## src/rtl/vend_pkg.sv

```systemverilog
// Shared types and sizes for the vending machine dispense path.
package vend_pkg;

  localparam int unsigned NUM_SLOTS = 8;
  localparam int unsigned SLOT_W    = 3;

  typedef enum logic [1:0] {
    IDLE     = 2'd0,
    DRIVE    = 2'd1,
    COOLDOWN = 2'd2
  } state_t;

endpackage

```

## src/rtl/dispense_scheduler_rr_pick8.sv

```systemverilog
// Combinational round-robin picker: first set request bit at or after ptr, wrapping mod 8.
module rr_pick8
  import vend_pkg::*;
(
  input  logic [NUM_SLOTS-1:0] req,
  input  logic [SLOT_W-1:0]    ptr,
  output logic                 valid,
  output logic [SLOT_W-1:0]    idx
);

  // Scan offsets from farthest to nearest so the closest set bit to ptr wins.
  always_comb begin
    valid = |req;
    idx   = ptr;
    for (int i = int'(NUM_SLOTS) - 1; i >= 0; i--) begin
      if (req[ptr + SLOT_W'(i)]) begin
        idx = ptr + SLOT_W'(i);
      end
    end
  end

endmodule

```

## src/rtl/dispense_scheduler.sv

```systemverilog
// Round-robin sequencer for the 8 dispense motors: one fixed-length pulse at a time,
// followed by a forced cooldown; inhibit blocks grants and aborts an active pulse.
module dispense_scheduler
  import vend_pkg::*;
#(
  parameter int unsigned PULSE_CYCLES    = 16,
  parameter int unsigned COOLDOWN_CYCLES = 4
) (
  input  logic                 clk,
  input  logic                 rst_n,
  input  logic [NUM_SLOTS-1:0] req,
  input  logic                 inhibit,
  output logic [SLOT_W-1:0]    dec_sel,
  output logic                 dec_en,
  output logic [NUM_SLOTS-1:0] ack,
  output logic                 busy,
  output logic [SLOT_W-1:0]    last_slot
);

  localparam int unsigned CNT_MAX = (PULSE_CYCLES > COOLDOWN_CYCLES) ? PULSE_CYCLES
                                                                       : COOLDOWN_CYCLES;
  localparam int unsigned CNT_W   = $clog2(CNT_MAX + 1);

  state_t               state, state_nxt;
  logic [CNT_W-1:0]     cnt, cnt_nxt;
  logic [SLOT_W-1:0]    ptr, ptr_nxt;
  logic [SLOT_W-1:0]    sel_nxt;
  logic [SLOT_W-1:0]    last_nxt;
  logic                 en_nxt;
  logic                 busy_nxt;
  logic [NUM_SLOTS-1:0] ack_nxt;
  logic                 pick_valid;
  logic [SLOT_W-1:0]    pick_idx;

  rr_pick8 u_pick (
    .req   (req),
    .ptr   (ptr),
    .valid (pick_valid),
    .idx   (pick_idx)
  );

  always_ff @(posedge clk or negedge rst_n) begin
    if (!rst_n) begin
      state     <= IDLE;
      cnt       <= '0;
      ptr       <= '0;
      dec_sel   <= '0;
      dec_en    <= 1'b0;
      ack       <= '0;
      busy      <= 1'b0;
      last_slot <= '0;
    end else begin
      state     <= state_nxt;
      cnt       <= cnt_nxt;
      ptr       <= ptr_nxt;
      dec_sel   <= sel_nxt;
      dec_en    <= en_nxt;
      ack       <= ack_nxt;
      busy      <= busy_nxt;
      last_slot <= last_nxt;
    end
  end

  // Outputs are computed as next-state values so every port comes straight from a flop.
  always_comb begin
    state_nxt = state;
    cnt_nxt   = cnt;
    ptr_nxt   = ptr;
    sel_nxt   = dec_sel;
    last_nxt  = last_slot;
    en_nxt    = 1'b0;
    ack_nxt   = '0;

    case (state)
      IDLE: begin
        if (pick_valid && !inhibit) begin
          state_nxt = DRIVE;
          sel_nxt   = pick_idx;
          cnt_nxt   = '0;
          en_nxt    = 1'b1;
        end
      end
      DRIVE: begin
        // Inhibit wins over completion, so an abort never produces an ack.
        if (inhibit) begin
          state_nxt = COOLDOWN;
          cnt_nxt   = '0;
        end else if (cnt == CNT_W'(PULSE_CYCLES - 1)) begin
          state_nxt = COOLDOWN;
          cnt_nxt   = '0;
          ack_nxt   = NUM_SLOTS'(1) << dec_sel;
          last_nxt  = dec_sel;
          ptr_nxt   = dec_sel + SLOT_W'(1);
        end else begin
          cnt_nxt   = cnt + CNT_W'(1);
          en_nxt    = 1'b1;
        end
      end
      COOLDOWN: begin
        if (cnt == CNT_W'(COOLDOWN_CYCLES - 1)) begin
          state_nxt = IDLE;
          cnt_nxt   = '0;
        end else begin
          cnt_nxt   = cnt + CNT_W'(1);
        end
      end
      default: begin
        state_nxt = IDLE;
        cnt_nxt   = '0;
      end
    endcase

    busy_nxt = (state_nxt != IDLE);
  end

endmodule

```

## config.mk

```make
export PLATFORM = asap7
export DESIGN_NAME = dispense_scheduler
export DESIGN_NICKNAME = d
export VERILOG_FILES = /design/src/rtl/vend_pkg.sv /design/src/rtl/dispense_scheduler_rr_pick8.sv /design/src/rtl/dispense_scheduler.sv
export SDC_FILE = /design/constraint.sdc
export NUM_CORES = 1
export LEC_CHECK = 0
export ABC_AREA = 0
export BUFFER_PORTS_ARGS = -buffer_cell BUFx2_ASAP7_75t_R
export CAP_MARGIN = 20
export CORE_MARGIN = 1
export CORE_UTILIZATION = 30
export CORNER = WC
export DETAILED_ROUTE_END_ITERATION = 10
export GPL_TIMING_DRIVEN = 0
export REMOVE_ABC_BUFFERS = 1
export SLEW_MARGIN = 20
export SYNTH_ARGS = -nofsm -noshare
export SYNTH_HDL_FRONTEND = slang
export SYNTH_SLANG_ARGS = --single-unit
```

## constraint.sdc

```tcl
# times in ps, capacitances in fF
create_clock -name clk -period 609 [get_ports clk]
set_clock_uncertainty 5 [all_clocks]
set_input_delay 121.8 -clock clk [delete_from_list [all_inputs] [get_ports clk]]
set_output_delay 121.8 -clock clk [all_outputs]
set_load 1 [all_outputs]
```

==> results of run 1 <==
area by class of cell:
class | instances | area [um2] | share of cell area [%]
multi-input cells | 153 | 16.1 | 47.8
flip-flops and latches | 25 | 9.48 | 28.1
repair buffers | 33 | 2.71 | 8.05
well taps | 72 | 2.10 | 6.23
inverters | 42 | 1.90 | 5.63
tie cells | 25 | 1.09 | 3.25
clock buffers | 3 | 0.219 | 0.649
clock inverters | 1 | 0.0875 | 0.260
layout by cell type (no fill, tap or decap):
cell type	n
OR2x4_ASAP7_75t_R	1
DFFASRHQNx1_ASAP7_75t_R	25
NAND2x2_ASAP7_75t_R	2
NAND2x1_ASAP7_75t_R	17
AND2x2_ASAP7_75t_R	6
XNOR2x2_ASAP7_75t_R	3
AO21x1_ASAP7_75t_R	16
OA21x2_ASAP7_75t_R	6
BUFx3_ASAP7_75t_R	1
INVx3_ASAP7_75t_R	1
XNOR2x1_ASAP7_75t_R	3
OR4x1_ASAP7_75t_R	4
XOR2x2_ASAP7_75t_R	2
AND3x1_ASAP7_75t_R	17
OR3x2_ASAP7_75t_R	1
AO221x1_ASAP7_75t_R	2
BUFx4f_ASAP7_75t_R	5
AND2x4_ASAP7_75t_R	1
AOI211x1_ASAP7_75t_R	1
OAI21x1_ASAP7_75t_R	6
INVx1_ASAP7_75t_R	39
OR3x1_ASAP7_75t_R	19
OR2x2_ASAP7_75t_R	2
BUFx6f_ASAP7_75t_R	1
OA31x2_ASAP7_75t_R	1
AOI21x1_ASAP7_75t_R	8
OA211x2_ASAP7_75t_R	17
INVx4_ASAP7_75t_R	1
TIEHIx1_ASAP7_75t_R	25
NOR3x1_ASAP7_75t_R	2
NOR2x1_ASAP7_75t_R	5
AND4x1_ASAP7_75t_R	6
AO22x2_ASAP7_75t_R	1
BUFx2_ASAP7_75t_R	29
OR2x6_ASAP7_75t_R	1
AND5x1_ASAP7_75t_R	1
AO22x1_ASAP7_75t_R	1
AO32x1_ASAP7_75t_R	1
INVx2_ASAP7_75t_R	2
layer usage:
metal / GRT usage [%] / wire (um) / up-vias
M5: 1.02 / 10 / 0
M7: 0 / 0 / -
M6: 0 / 0 / 0
M3: 9.58 / 262 / 93
M1: - / - / 859
M4: 1.39 / 45 / 11
M2: 11.0 / 215 / 1176
worst paths after layout:
check | end | start | slack (ps) | cells past startpoint
hold reg to reg | last_slot[0] | last_slot[0] | 82 | 1
setup reg to reg | dec_sel[1] | ptr[0] | 28 | 11
hold / removal | ack[5] | rst_n | 54 | 1
min in group clk | last_slot[0] | last_slot[0] | 82 | 1
max in group asynchronous | ptr[2] | rst_n | 502 | 1
setup / recovery | dec_sel[1] | ptr[0] | 28 | 11
flip-flops by register name (all words and copies together), names as in the netlist:
name and flops:
state 1, ptr 3, dec_sel 3, last_slot 3, cnt 5, dec_en 1, busy 1, ack 8
per-stage QoR:
| stage | hold slack, ps | TNS [ps] | total power, uW | util [%] | std cells |
|---|---|---|---|---|---|
| floorplan | 77.4 | -73.2 | 97.6 | - | 245 |
| global placement | 81.7 | -215 | 110 | 34.1 | 343 |
| detailed placement | 85.7 | 0 | 111 | 34.9 | 350 |
| CTS | 55.2 | 0 | 128 | 35.3 | 354 |
| global route | 54.7 | 0 | 134 | 35.3 | 354 |
| finish | 54.0 | 0 | 127 | 35.3 | 354 |
report_power, final:
group	switching (uW)	internal [uW]	total, uW	leakage (uW)
clock network	12.1	4.74	16.8	0.00424
registers	9.47	37.2	46.7	0.0525
logic	31.4	31.8	63.5	0.256
critical path: cells and delay by family (launching register included):
| kind | cells | cell delay, ps |
|---|---|---|
| AOI/OAI and AO/OA | 3 | 138 |
| xor gates and xnor gates | 1 | 31 |
| buffers and inverters | 3 | 120 |
| DFF | 1 | 108 |
| and+or+nand+nor | 4 | 158 |
cells by family after synthesis:
| logic type | Yosys count | synth area share, % |
|---|---|---|
| AO/OA/AOI/OAI | 60 | 22.8 |
| XOR/XNOR | 8 | 4.52 |
| buffers and inverters | 54 | 12.8 |
| flip-flops | 25 | 32.3 |
| other | 1 | 0.149 |
| AND/OR/NAND/NOR | 85 | 27.4 |
==> flow_results.org, run 1 <==
** Clocking
- Clock tree from TritonCTS :: done
- TritonCTS created 3 clock buffers.
- Later-pin clock latency in the skew report :: 77 ps
- In this run, post-CTS repair resized a total of 0 instances.
- Max clock buf depth :: 2
- Root Buffer Master :: BUFx2_ASAP7_75t_R
- After clock tree synthesis, the setup repair step added 0 buffers.
- Depth of the CTS H-tree :: 1
- Clock Pin Slew Worst Setup and Hold Paths :: 70 ps
- Hold repair after CTS inserted 0 buffers.
- Clock tree synthesis found a total of 25 sinks.

** Synth
- Summed over its instances, the top area cell type makes up 32.3% of the synthesized netlist area.
- DFFASRHQNx1_ASAP7_75t_R takes more of the synthesized area than any other cell.
- The most used flip-flop cell after synthesis is DFFASRHQNx1_ASAP7_75t_R.
- Seq/Total Area, Yosys :: 32.3%
- Synthesis inferred 25 register bits.
- Area of the mapped netlist :: 29.4 um2
- In the synthesized netlist, the number of instances is 233.
- Post-synthesis area per instance :: 0.126 um2
- Synth warn :: 1
- In the post-synthesis netlist, the biggest area contributors are DFFASRHQNx1_ASAP7_75t_R 32%, OA211x2_ASAP7_75t_R 6.7%, INVx1_ASAP7_75t_R 5.8%, OR3x1_ASAP7_75t_R 5.7%, AND3x1_ASAP7_75t_R 5.1%.
- The commonest cells after synthesis are 39 x INVx1_ASAP7_75t_R, 25 x DFFASRHQNx1_ASAP7_75t_R, 19 x OR3x1_ASAP7_75t_R.
- After synthesis, the share of flip-flops with an asynchronous set or reset is 100%.
- Among all cell types in the netlist, the one instantiated most often is INVx1_ASAP7_75t_R.
- The netlist uses 39 different library cells.

** Route
- Violation count after the first detailed-routing iteration :: 53
- # DRC :: 0
- The first TritonRoute pass finished after 2 iterations.
- Summing over every cut layer, the via total after detailed routing is 2139.
- The final layout contains routed wiring with a total length of 534 um.
- Post-detailed-route wirelength per cell :: 1.51 um
- Avg Vias per Cell :: 6.04
- The count of nets left with antenna violations once routing finished came out at 0.

** Pwr
- Static leakage :: 0.313 uW
- The worst-case IR drop observed on VDD is 1.10 mV.
- Power spread over the standard cell area amounts to 3770 mW/mm2.

** Setup path
- Critical path's largest stage delay :: 108 ps
- Highest-delay cell along the critical path :: DFFASRHQNx1_ASAP7_75t_R
- In this run the worst path has a maximum fanout of 10.
- Arrival time at the worst endpoint :: 635 ps
- Nature of the critical path startpoint :: flop
- Cell occurring most often along the worst timing path :: BUFx4f_ASAP7_75t_R
- The worst setup path is captured at a flop.
- Cell chain of the critical path :: BUFx4f -> BUFx3 -> BUFx4f -> NAND2x1 -> OA211x2 -> OR3x2 -> NAND2x2 -> AO22x2 -> XNOR2x1 -> AND4x1 -> OA31x2
- Data on the critical path is required at its endpoint by 663 ps.
- Type of the worst setup path :: flop to flop

** Floorplan
- DIE WIDTH :: 11.9 um
- Number of primary I/O pins :: 27
- Starting Density :: 30.8%
- In this run the vertical extent of the chip is 11.9 um.
- Number of core rows :: 36
- Floorplan die area :: 141 um2
- The core region is 95.5 um2.

** Timing
- At the pin with the least slew margin, the transition time is 166 ps.
- Final hold violations :: 0
- Setup slack closes at 28.2 ps.
- Share of the cycle needed by the critical path after routing :: 95.4%
- Final setup violation count :: 0
- Static timing analysis puts the maximum clock frequency at 1720 MHz.
- The final count of pins violating max slew came to 0.
- In this run the tightest slew margin relative to its limit is 48.2%.
- The worst path in the final design needs a cycle of 581 ps, including I/O delays and setup.
- Setup repair after global routing left no endpoint under its margin.

** Final layout
- The area growth from synthesis to layout is 14.6%.
- Final instance area :: 33.7 um2
- 0 antenna diodes ended up in the layout.
- Number of nets in the final layout :: 294
- Fraction of final layout cells with drive strength greater than 1 :: 29.8%
- Total of fill cells in the finished design :: 477

** GRT
- Maximum number of pins on one net before global-route repair :: 26
- The first global-routing pass estimated 873 um of wire.
- For this run, the total global-route usage over all layers was measured as 4.72%.
- Vias in the first global route :: 1976
- Total congestion overflow after global routing :: 0

** Job
- Across the run, the number of max-cap violations was 0.

** Placed design
- Once detailed placement completed, the half-perimeter wirelength came to 429 um.
- Total placed instance area :: 33.4 um2
- Port buffering added 26 buffers.
- Routability-driven placement finished with a final weighted congestion of 0.515.
- Setup slack at placement :: 36.6 ps

** Worst hold path
- Worst Hold Class :: input port to async pin

** Status
- The flow ran to the end, and the final reports show no timing, DRC or antenna violations.
(Power assumes the default switching activity.)
==> run 2: changes to the inputs <==
--- a/config.mk
+++ b/config.mk
@@ -8,11 +8,12 @@
 export ABC_AREA = 0
 export BUFFER_PORTS_ARGS = -buffer_cell BUFx2_ASAP7_75t_R
 export CAP_MARGIN = 20
-export CORE_MARGIN = 1
+export CORE_MARGIN = 2
 export CORE_UTILIZATION = 30
 export CORNER = WC
 export DETAILED_ROUTE_END_ITERATION = 10
 export GPL_TIMING_DRIVEN = 0
+export PLACE_DENSITY = 0.61
 export REMOVE_ABC_BUFFERS = 1
 export SLEW_MARGIN = 20
 export SYNTH_ARGS = -nofsm -noshare
==> flow_results.org, run 2 (synthesized netlist as in run 1, its figures left out) <==
** Status
- Outcome :: complete, no violations

** Setup path
- Nature of the critical path startpoint :: flop
- Worst reg2reg path startpoint :: ptr[0]
- The worst setup path is captured at a flop.
- R2R Path End :: dec_sel[1]
- Depth of the most critical reg-to-reg path :: 11
- In this run the worst path has a maximum fanout of 10.
- Data arrives at the worst endpoint at 622 ps.
- Data on the critical path is required at its endpoint by 665 ps.
- Reg2Reg Setup Slack :: 43 ps
- Type of the worst setup path :: flop to flop

** Timing
- Period minus WS final :: 566 ps
- The final count of pins violating max slew came to 0.
- The number of hold violations in the final report is 0.
- F_max :: 1770 MHz
- Final setup violation count :: 0
- At the pin with the least slew margin, the transition time is 171 ps.
- RSZ-0062 raised after global routing :: no
- Slew margin rel. :: 46.7%
- Share of the cycle needed by the critical path after routing :: 92.9%

** Route
- The first TritonRoute pass finished after 4 iterations.
- After the first detailed-routing iteration, the DRC count stood at 61.
- Overall routed net length :: 554 um
- The detailed router placed 2155 vias in this run.
- # DRC :: 0
- The detail route stage leaves a number of antenna-violating nets equal to 0.
- Avg Vias per Cell :: 6.07
- After detailed routing, the average wire length per cell comes to 1.56 um.

** Final layout
- After filler insertion, the fill cell instance count of the layout stands at 486.
- In the layout the commonest cells are 39 x INVx1_ASAP7_75t_R, 30 x BUFx2_ASAP7_75t_R, 25 x DFFASRHQNx1_ASAP7_75t_R, 25 x TIEHIx1_ASAP7_75t_R, 19 x OR3x1_ASAP7_75t_R.
- Compared with the post-synthesis result, the final layout area differs by 15.0%.
- Most frequent standard cell in the layout excluding fill and tap cells :: INVx1_ASAP7_75t_R
- The largest registers in the layout are ack (8), cnt (5).
- Register with the most flip-flops :: ack
- Of the cells placed in the final design, the portion with a size suffix greater than 1 is 30.0%.
- ANT cells :: 0
- The register with the most flip-flops in the layout has 8 of them.
- Number of nets in the final layout :: 295
- For this run, the number of standard cells in the final layout without fillers is 355.
- Final instance area :: 33.8 um2
- Post-route core utilization :: 35.4%

** GRT
- The number of global-route vias before repair came to 1913.
- Wire length of the first global-routing pass :: 906 um
- Entering global routing, the biggest net connects 26 pins.
- The total overflow left after global routing is 0.
- Combined global-route utilization of all metal layers :: 3.43%

** Clocking
- Later-pin clock latency in the skew report :: 77 ps
- TritonCTS built the clock tree.
- Clock-pin slew was measured on the worst setup and hold paths at 73 ps.
- Depth of the CTS H-tree :: 1
- CTS saw 25 sinks.
- Resized cells post-CTS :: 0
- Total of hold buffers inserted after clock tree synthesis :: 0
- Max clock buf depth :: 2
- The cell sitting at the root of the clock tree is a BUFx2_ASAP7_75t_R.
- Counting the buffers created by CTS gives 3.

** Floorplan
- Die height :: 13.9 um
- Floorplan die area :: 193 um2
- Core Area :: 95.5 um2
- DIE WIDTH :: 13.9 um
- Once the floorplan was initialized, standard cells occupied 30.8% of the core.
- Number of primary I/O pins :: 27
- In this run the core area contains 36 standard-cell rows.

** Placed design
- After detailed placement, the total cell area comes to 33.3 um2.
- Placed cells :: 349
- During placement, the flow inserted port buffers numbering 26.
- GP Congestion :: 0.512
- Detailed placement ended at an HPWL of 448 um.

** Job
- Max-Cap Viols :: 0

** Pwr
- P per Cell Area :: 3780 mW/mm2
- For this design the static power due to leakage is 0.315 uW.
- After layout, the design draws a total of 128 uW.
- Highest ir drop seen on vdd :: 0.959 mV

** Worst hold path
- The path class of the tightest hold or removal check is input port to async pin.
[run 2: how the worst max path moves through the flow]
stage,depth (start not counted),slack (ps),to,start
4_1_cts,10,5,dec_sel[1],ptr[0]
3_3_place_gp,8,-117,dec_sel[1],ptr[0]
5_1_grt,11,23,dec_sel[1],ptr[0]
2_1_floorplan,8,-65,dec_sel[1],ptr[0]
3_5_place_dp,10,14,dec_sel[1],ptr[0]
6_report,11,43,dec_sel[1],ptr[0]
[run 2: timing repair]
item	CTS	global route
setup buffers	0	2
setup endpoints to repair	0	2
hold endpoints to repair	0	0
[run 2: worst max-delay path, stage by stage (launching register included)]
cell,delay (ps)
DFFASRHQNx1_ASAP7_75t_R,108
BUFx6f_ASAP7_75t_R,39
BUFx4f_ASAP7_75t_R,36
BUFx4f_ASAP7_75t_R,40
NAND2x1_ASAP7_75t_R,21
OA211x2_ASAP7_75t_R,44
OR3x1_ASAP7_75t_R,43
AND4x1_ASAP7_75t_R,52
AO22x2_ASAP7_75t_R,37
XNOR2x1_ASAP7_75t_R,31
AND4x1_ASAP7_75t_R,49
OA31x2_ASAP7_75t_R,42
[run 2: metal layers]
| metal | global-route usage, % | share of wire (%) | routed length (um) | vias to the layer above |
|---|---|---|---|---|
| M7 | 0 | 0 | 0 | - |
| M6 | 0 | 0 | 0 | 0 |
| M4 | 0.995 | 6.9 | 38 | 9 |
| M5 | 0.811 | 2.3 | 13 | 0 |
| M2 | 8.38 | 44 | 243 | 1193 |
| M3 | 6.48 | 47 | 258 | 90 |
| M1 | - | - | - | 863 |
[run 2: power breakdown]
part / switching [uW] / internal, uW
Combinational: 31.6 / 31.9
Sequential: 9.40 / 37.2
Clock: 12.4 / 4.75
[run 2: layout make-up]
cell class                 count  area (um2)  share of cell area [%]
tie                           25        1.09                    3.24
clock inverter                 1      0.0875                   0.259
multi-input combinational    153        16.1                    47.6
clock buffer                   3       0.219                   0.647
inverter                      42        1.90                    5.61
tap                           72        2.10                    6.21
sequential                    25        9.48                    28.1
timing repair buffer          34        2.81                    8.33
[run 2: per-stage QoR]
step	setup TNS [ps]	setup slack (ps)	hold WS, ps
6_report	0	43.3	52.0
5_1_grt	0	23.4	54.1
4_1_cts	0	4.74	56.3
3_5_place_dp	0	13.9	83.8
3_3_place_gp	-210	-117	81.4
2_1_floorplan	-73.2	-64.8	77.4
==> run 3: changes to the inputs <==
--- a/config.mk
+++ b/config.mk
@@ -9,11 +9,11 @@
 export BUFFER_PORTS_ARGS = -buffer_cell BUFx2_ASAP7_75t_R
 export CAP_MARGIN = 20
 export CORE_MARGIN = 2
-export CORE_UTILIZATION = 30
+export CORE_UTILIZATION = 55
 export CORNER = WC
 export DETAILED_ROUTE_END_ITERATION = 10
 export GPL_TIMING_DRIVEN = 0
-export PLACE_DENSITY = 0.61
+export PLACE_DENSITY = 0.89
 export REMOVE_ABC_BUFFERS = 1
 export SLEW_MARGIN = 20
 export SYNTH_ARGS = -nofsm -noshare
==> flow_results.org, run 3 (synthesized netlist as in run 1, its figures left out) <==
** Route
- In the routed design, unresolved DRC markers number 0.
- Antenna Violating Nets Remaining :: 0
- Violation count after the first detailed-routing iteration :: 62
- The routed design has 519 um of wire.
- Initial DRT Pass Iterations :: 2
- Post-detailed-route wirelength per cell :: 1.54 um
- Avg Vias per Cell :: 6.32
- For this block, the via count after detailed routing is 2124.

** Floorplan
- The initial utilization of the core area, before any placement, comes to 57.8%.
- Number of primary I/O pins :: 27
- In this run the horizontal extent of the chip is 11.3 um.
- The floorplan step set the die height to 11.3 um.
- Number of core rows :: 26
- The core region is 50.8 um2.
- The floorplan step defined a die boundary enclosing 128 um2.

** Final layout
- Register with the most flip-flops :: ack
- Syn-to-layout area delta :: 13.1%
- Total of fill cells in the finished design :: 270
- Largest regs :: ack (8), cnt (5)
- The library cells used most frequently in the layout, excluding fill and tap cells, are 39 x INVx1_ASAP7_75t_R, 32 x BUFx2_ASAP7_75t_R, 25 x DFFASRHQNx1_ASAP7_75t_R, 25 x TIEHIx1_ASAP7_75t_R, 19 x OR3x1_ASAP7_75t_R.
- Most frequent standard cell in the layout excluding fill and tap cells :: INVx1_ASAP7_75t_R
- Number of nets in the final layout :: 296
- The post-route netlist has 30.3% of its cells at a drive strength greater than 1.
- ANT cells :: 0
- Flip-flop count of the largest register after layout :: 8

** Setup path
- STA puts the critical path data required time at 662 ps.
- Depth of the most critical reg-to-reg path :: 10
- The worst register-to-register path has a setup slack of 18 ps.
- The cell that appears most often on the critical path is BUFx4f_ASAP7_75t_R.
- The startpoint identified for the worst register-to-register timing path is ptr[0].
- Data arrives at the worst endpoint at 643 ps.
- On the worst path, the slowest cell contributes a delay of 140 ps.
- The cell family contributing the most delay on the critical path is simple AND/OR/NAND/NOR gates.
- The critical path is of the flop to flop type.
- Crit path buffers/inverters :: 2
- Nature of the critical path startpoint :: flop
- In this run the worst path has a maximum fanout of 11.
- Highest-delay cell along the critical path :: DFFASRHQNx1_ASAP7_75t_R
- Cell chain of the critical path :: BUFx4f -> BUFx4f -> NAND2x1 -> OA211x2 -> OR3x2 -> NAND2x2 -> AO22x2 -> XNOR2x1 -> AND4x1 -> OA31x2
- CP Launch Point :: ptr[0]
- Setup crit end kind :: flop
- In this run the critical register-to-register path is captured at dec_sel[1].

** GRT
- Wire length of the first global-routing pass :: 873 um
- Combined global-route utilization of all metal layers :: 5.06%
- Vias in the first global route :: 1991
- Entering global routing, the biggest net connects 26 pins.
- Global routing finished with a remaining overflow of 0.

** Clocking
- Total of hold buffers inserted after clock tree synthesis :: 0
- Clock tree from TritonCTS :: done
- Number of clock sinks :: 25
- The longest clock path from root to sink contains 2 buffers.
- Clock Pin Slew Worst Setup and Hold Paths :: 67 ps
- Clock tree synthesis inserted a total of 3 buffers.
- The root buffer cell chosen for the clock tree is BUFx2_ASAP7_75t_R.
- Clock latency on the worst-skew pair, taken at its later pin, is 75 ps.
- Depth of the CTS H-tree :: 1

** Timing
- After layout, the minimum clock period comes to 591 ps.
- Setup violations remaining at the end of the flow were counted as 0.
- F_max :: 1690 MHz
- The final count of pins violating max slew is 0.
- Final hold violations :: 0
- The worst pin sits at a relative slew slack of 49.8%.
- Worst hold slack :: 53.0 ps
- RSZ-0062 raised after global routing :: no
- In the final timing run, aggregate negative setup slack is 0 ps.
- Share of the cycle needed by the critical path after routing :: 97.0%
- Slew at the pin closest to its max-slew limit :: 161 ps

** Placed design
- In this run the tool buffered the top-level ports with 26 buffer cells.
- At the end of routability-driven placement, the weighted congestion stood at 0.533.
- Sum of net half-perimeters after detailed placement :: 430 um

** Pwr
- Static leakage :: 0.315 uW
- Highest ir drop seen on vdd :: 1.57 mV
- Total chip power :: 127 uW
- P per Cell Area :: 3820 mW/mm2

** Status
- Outcome :: complete, no violations

** Job
- Max-Cap Viols :: 0

** Worst hold path
- Worst Hold Class :: input port to async pin
run 3: cell count changes in the layout (fill, tap and decap cells not counted):
cell                delta
BUFx2_ASAP7_75t_R      +2
BUFx4f_ASAP7_75t_R     -1
run 3: how the worst max path moves through the flow:
| stage | end | cells after the start | slack (ps) |
|---|---|---|---|
| finish | dec_sel[1] | 10 | 18 |
| global placement | dec_sel[1] | 8 | -110 |
| detailed placement | dec_sel[1] | 8 | -24 |
| CTS | dec_sel[1] | 10 | 20 |
| global route | dec_sel[1] | 10 | 7 |
| floorplan | dec_sel[1] | 8 | -65 |
run 3: stage by stage:
step / area (um2) / setup WS, ps / cells / utilization, %
final: 33.2 / 18.2 / 336 / 65.4
after global routing: 33.2 / 6.61 / 336 / 65.4
after CTS: 33.2 / 19.9 / 336 / 65.4
after detailed placement: 32.5 / -24.3 / 327 / 63.9
after global placement: 32.0 / -110 / 323 / 62.9
after floorplan: 28.6 / -64.8 / 245 / -
run 3: area by class of cell:
type                            instances  area [um2]  share of cell area, %
Clock buffer                            3       0.219                  0.658
Tap cell                               52        1.52                   4.56
Inverter                               42        1.90                   5.70
Multi-Input combinational cell        153        16.1                   48.4
Sequential cell                        25        9.48                   28.5
Timing Repair Buffer                   35        2.84                   8.56
Clock inverter                          1      0.0875                  0.263
Tie cell                               25        1.09                   3.29
run 3: power by group:
part           internal, uW  switching (uW)
Clock                  4.73            11.5
Combinational          31.9            31.9
Sequential             37.2            9.44
Total                  73.8            52.8
run 3: per-layer routing:
metal / track usage [%] / routed length (um)
M2: 10.6 / 180
M3: 10.9 / 267
M4: 2.01 / 56
M5: 0.885 / 15
M6: 0 / 0
M7: 0 / 0
run 3: what timing repair did:
action | CTS | global route
resized for setup | 0 | 0
setup buffers | 5 | 0
endpoints found under the setup margin | 2 | 0
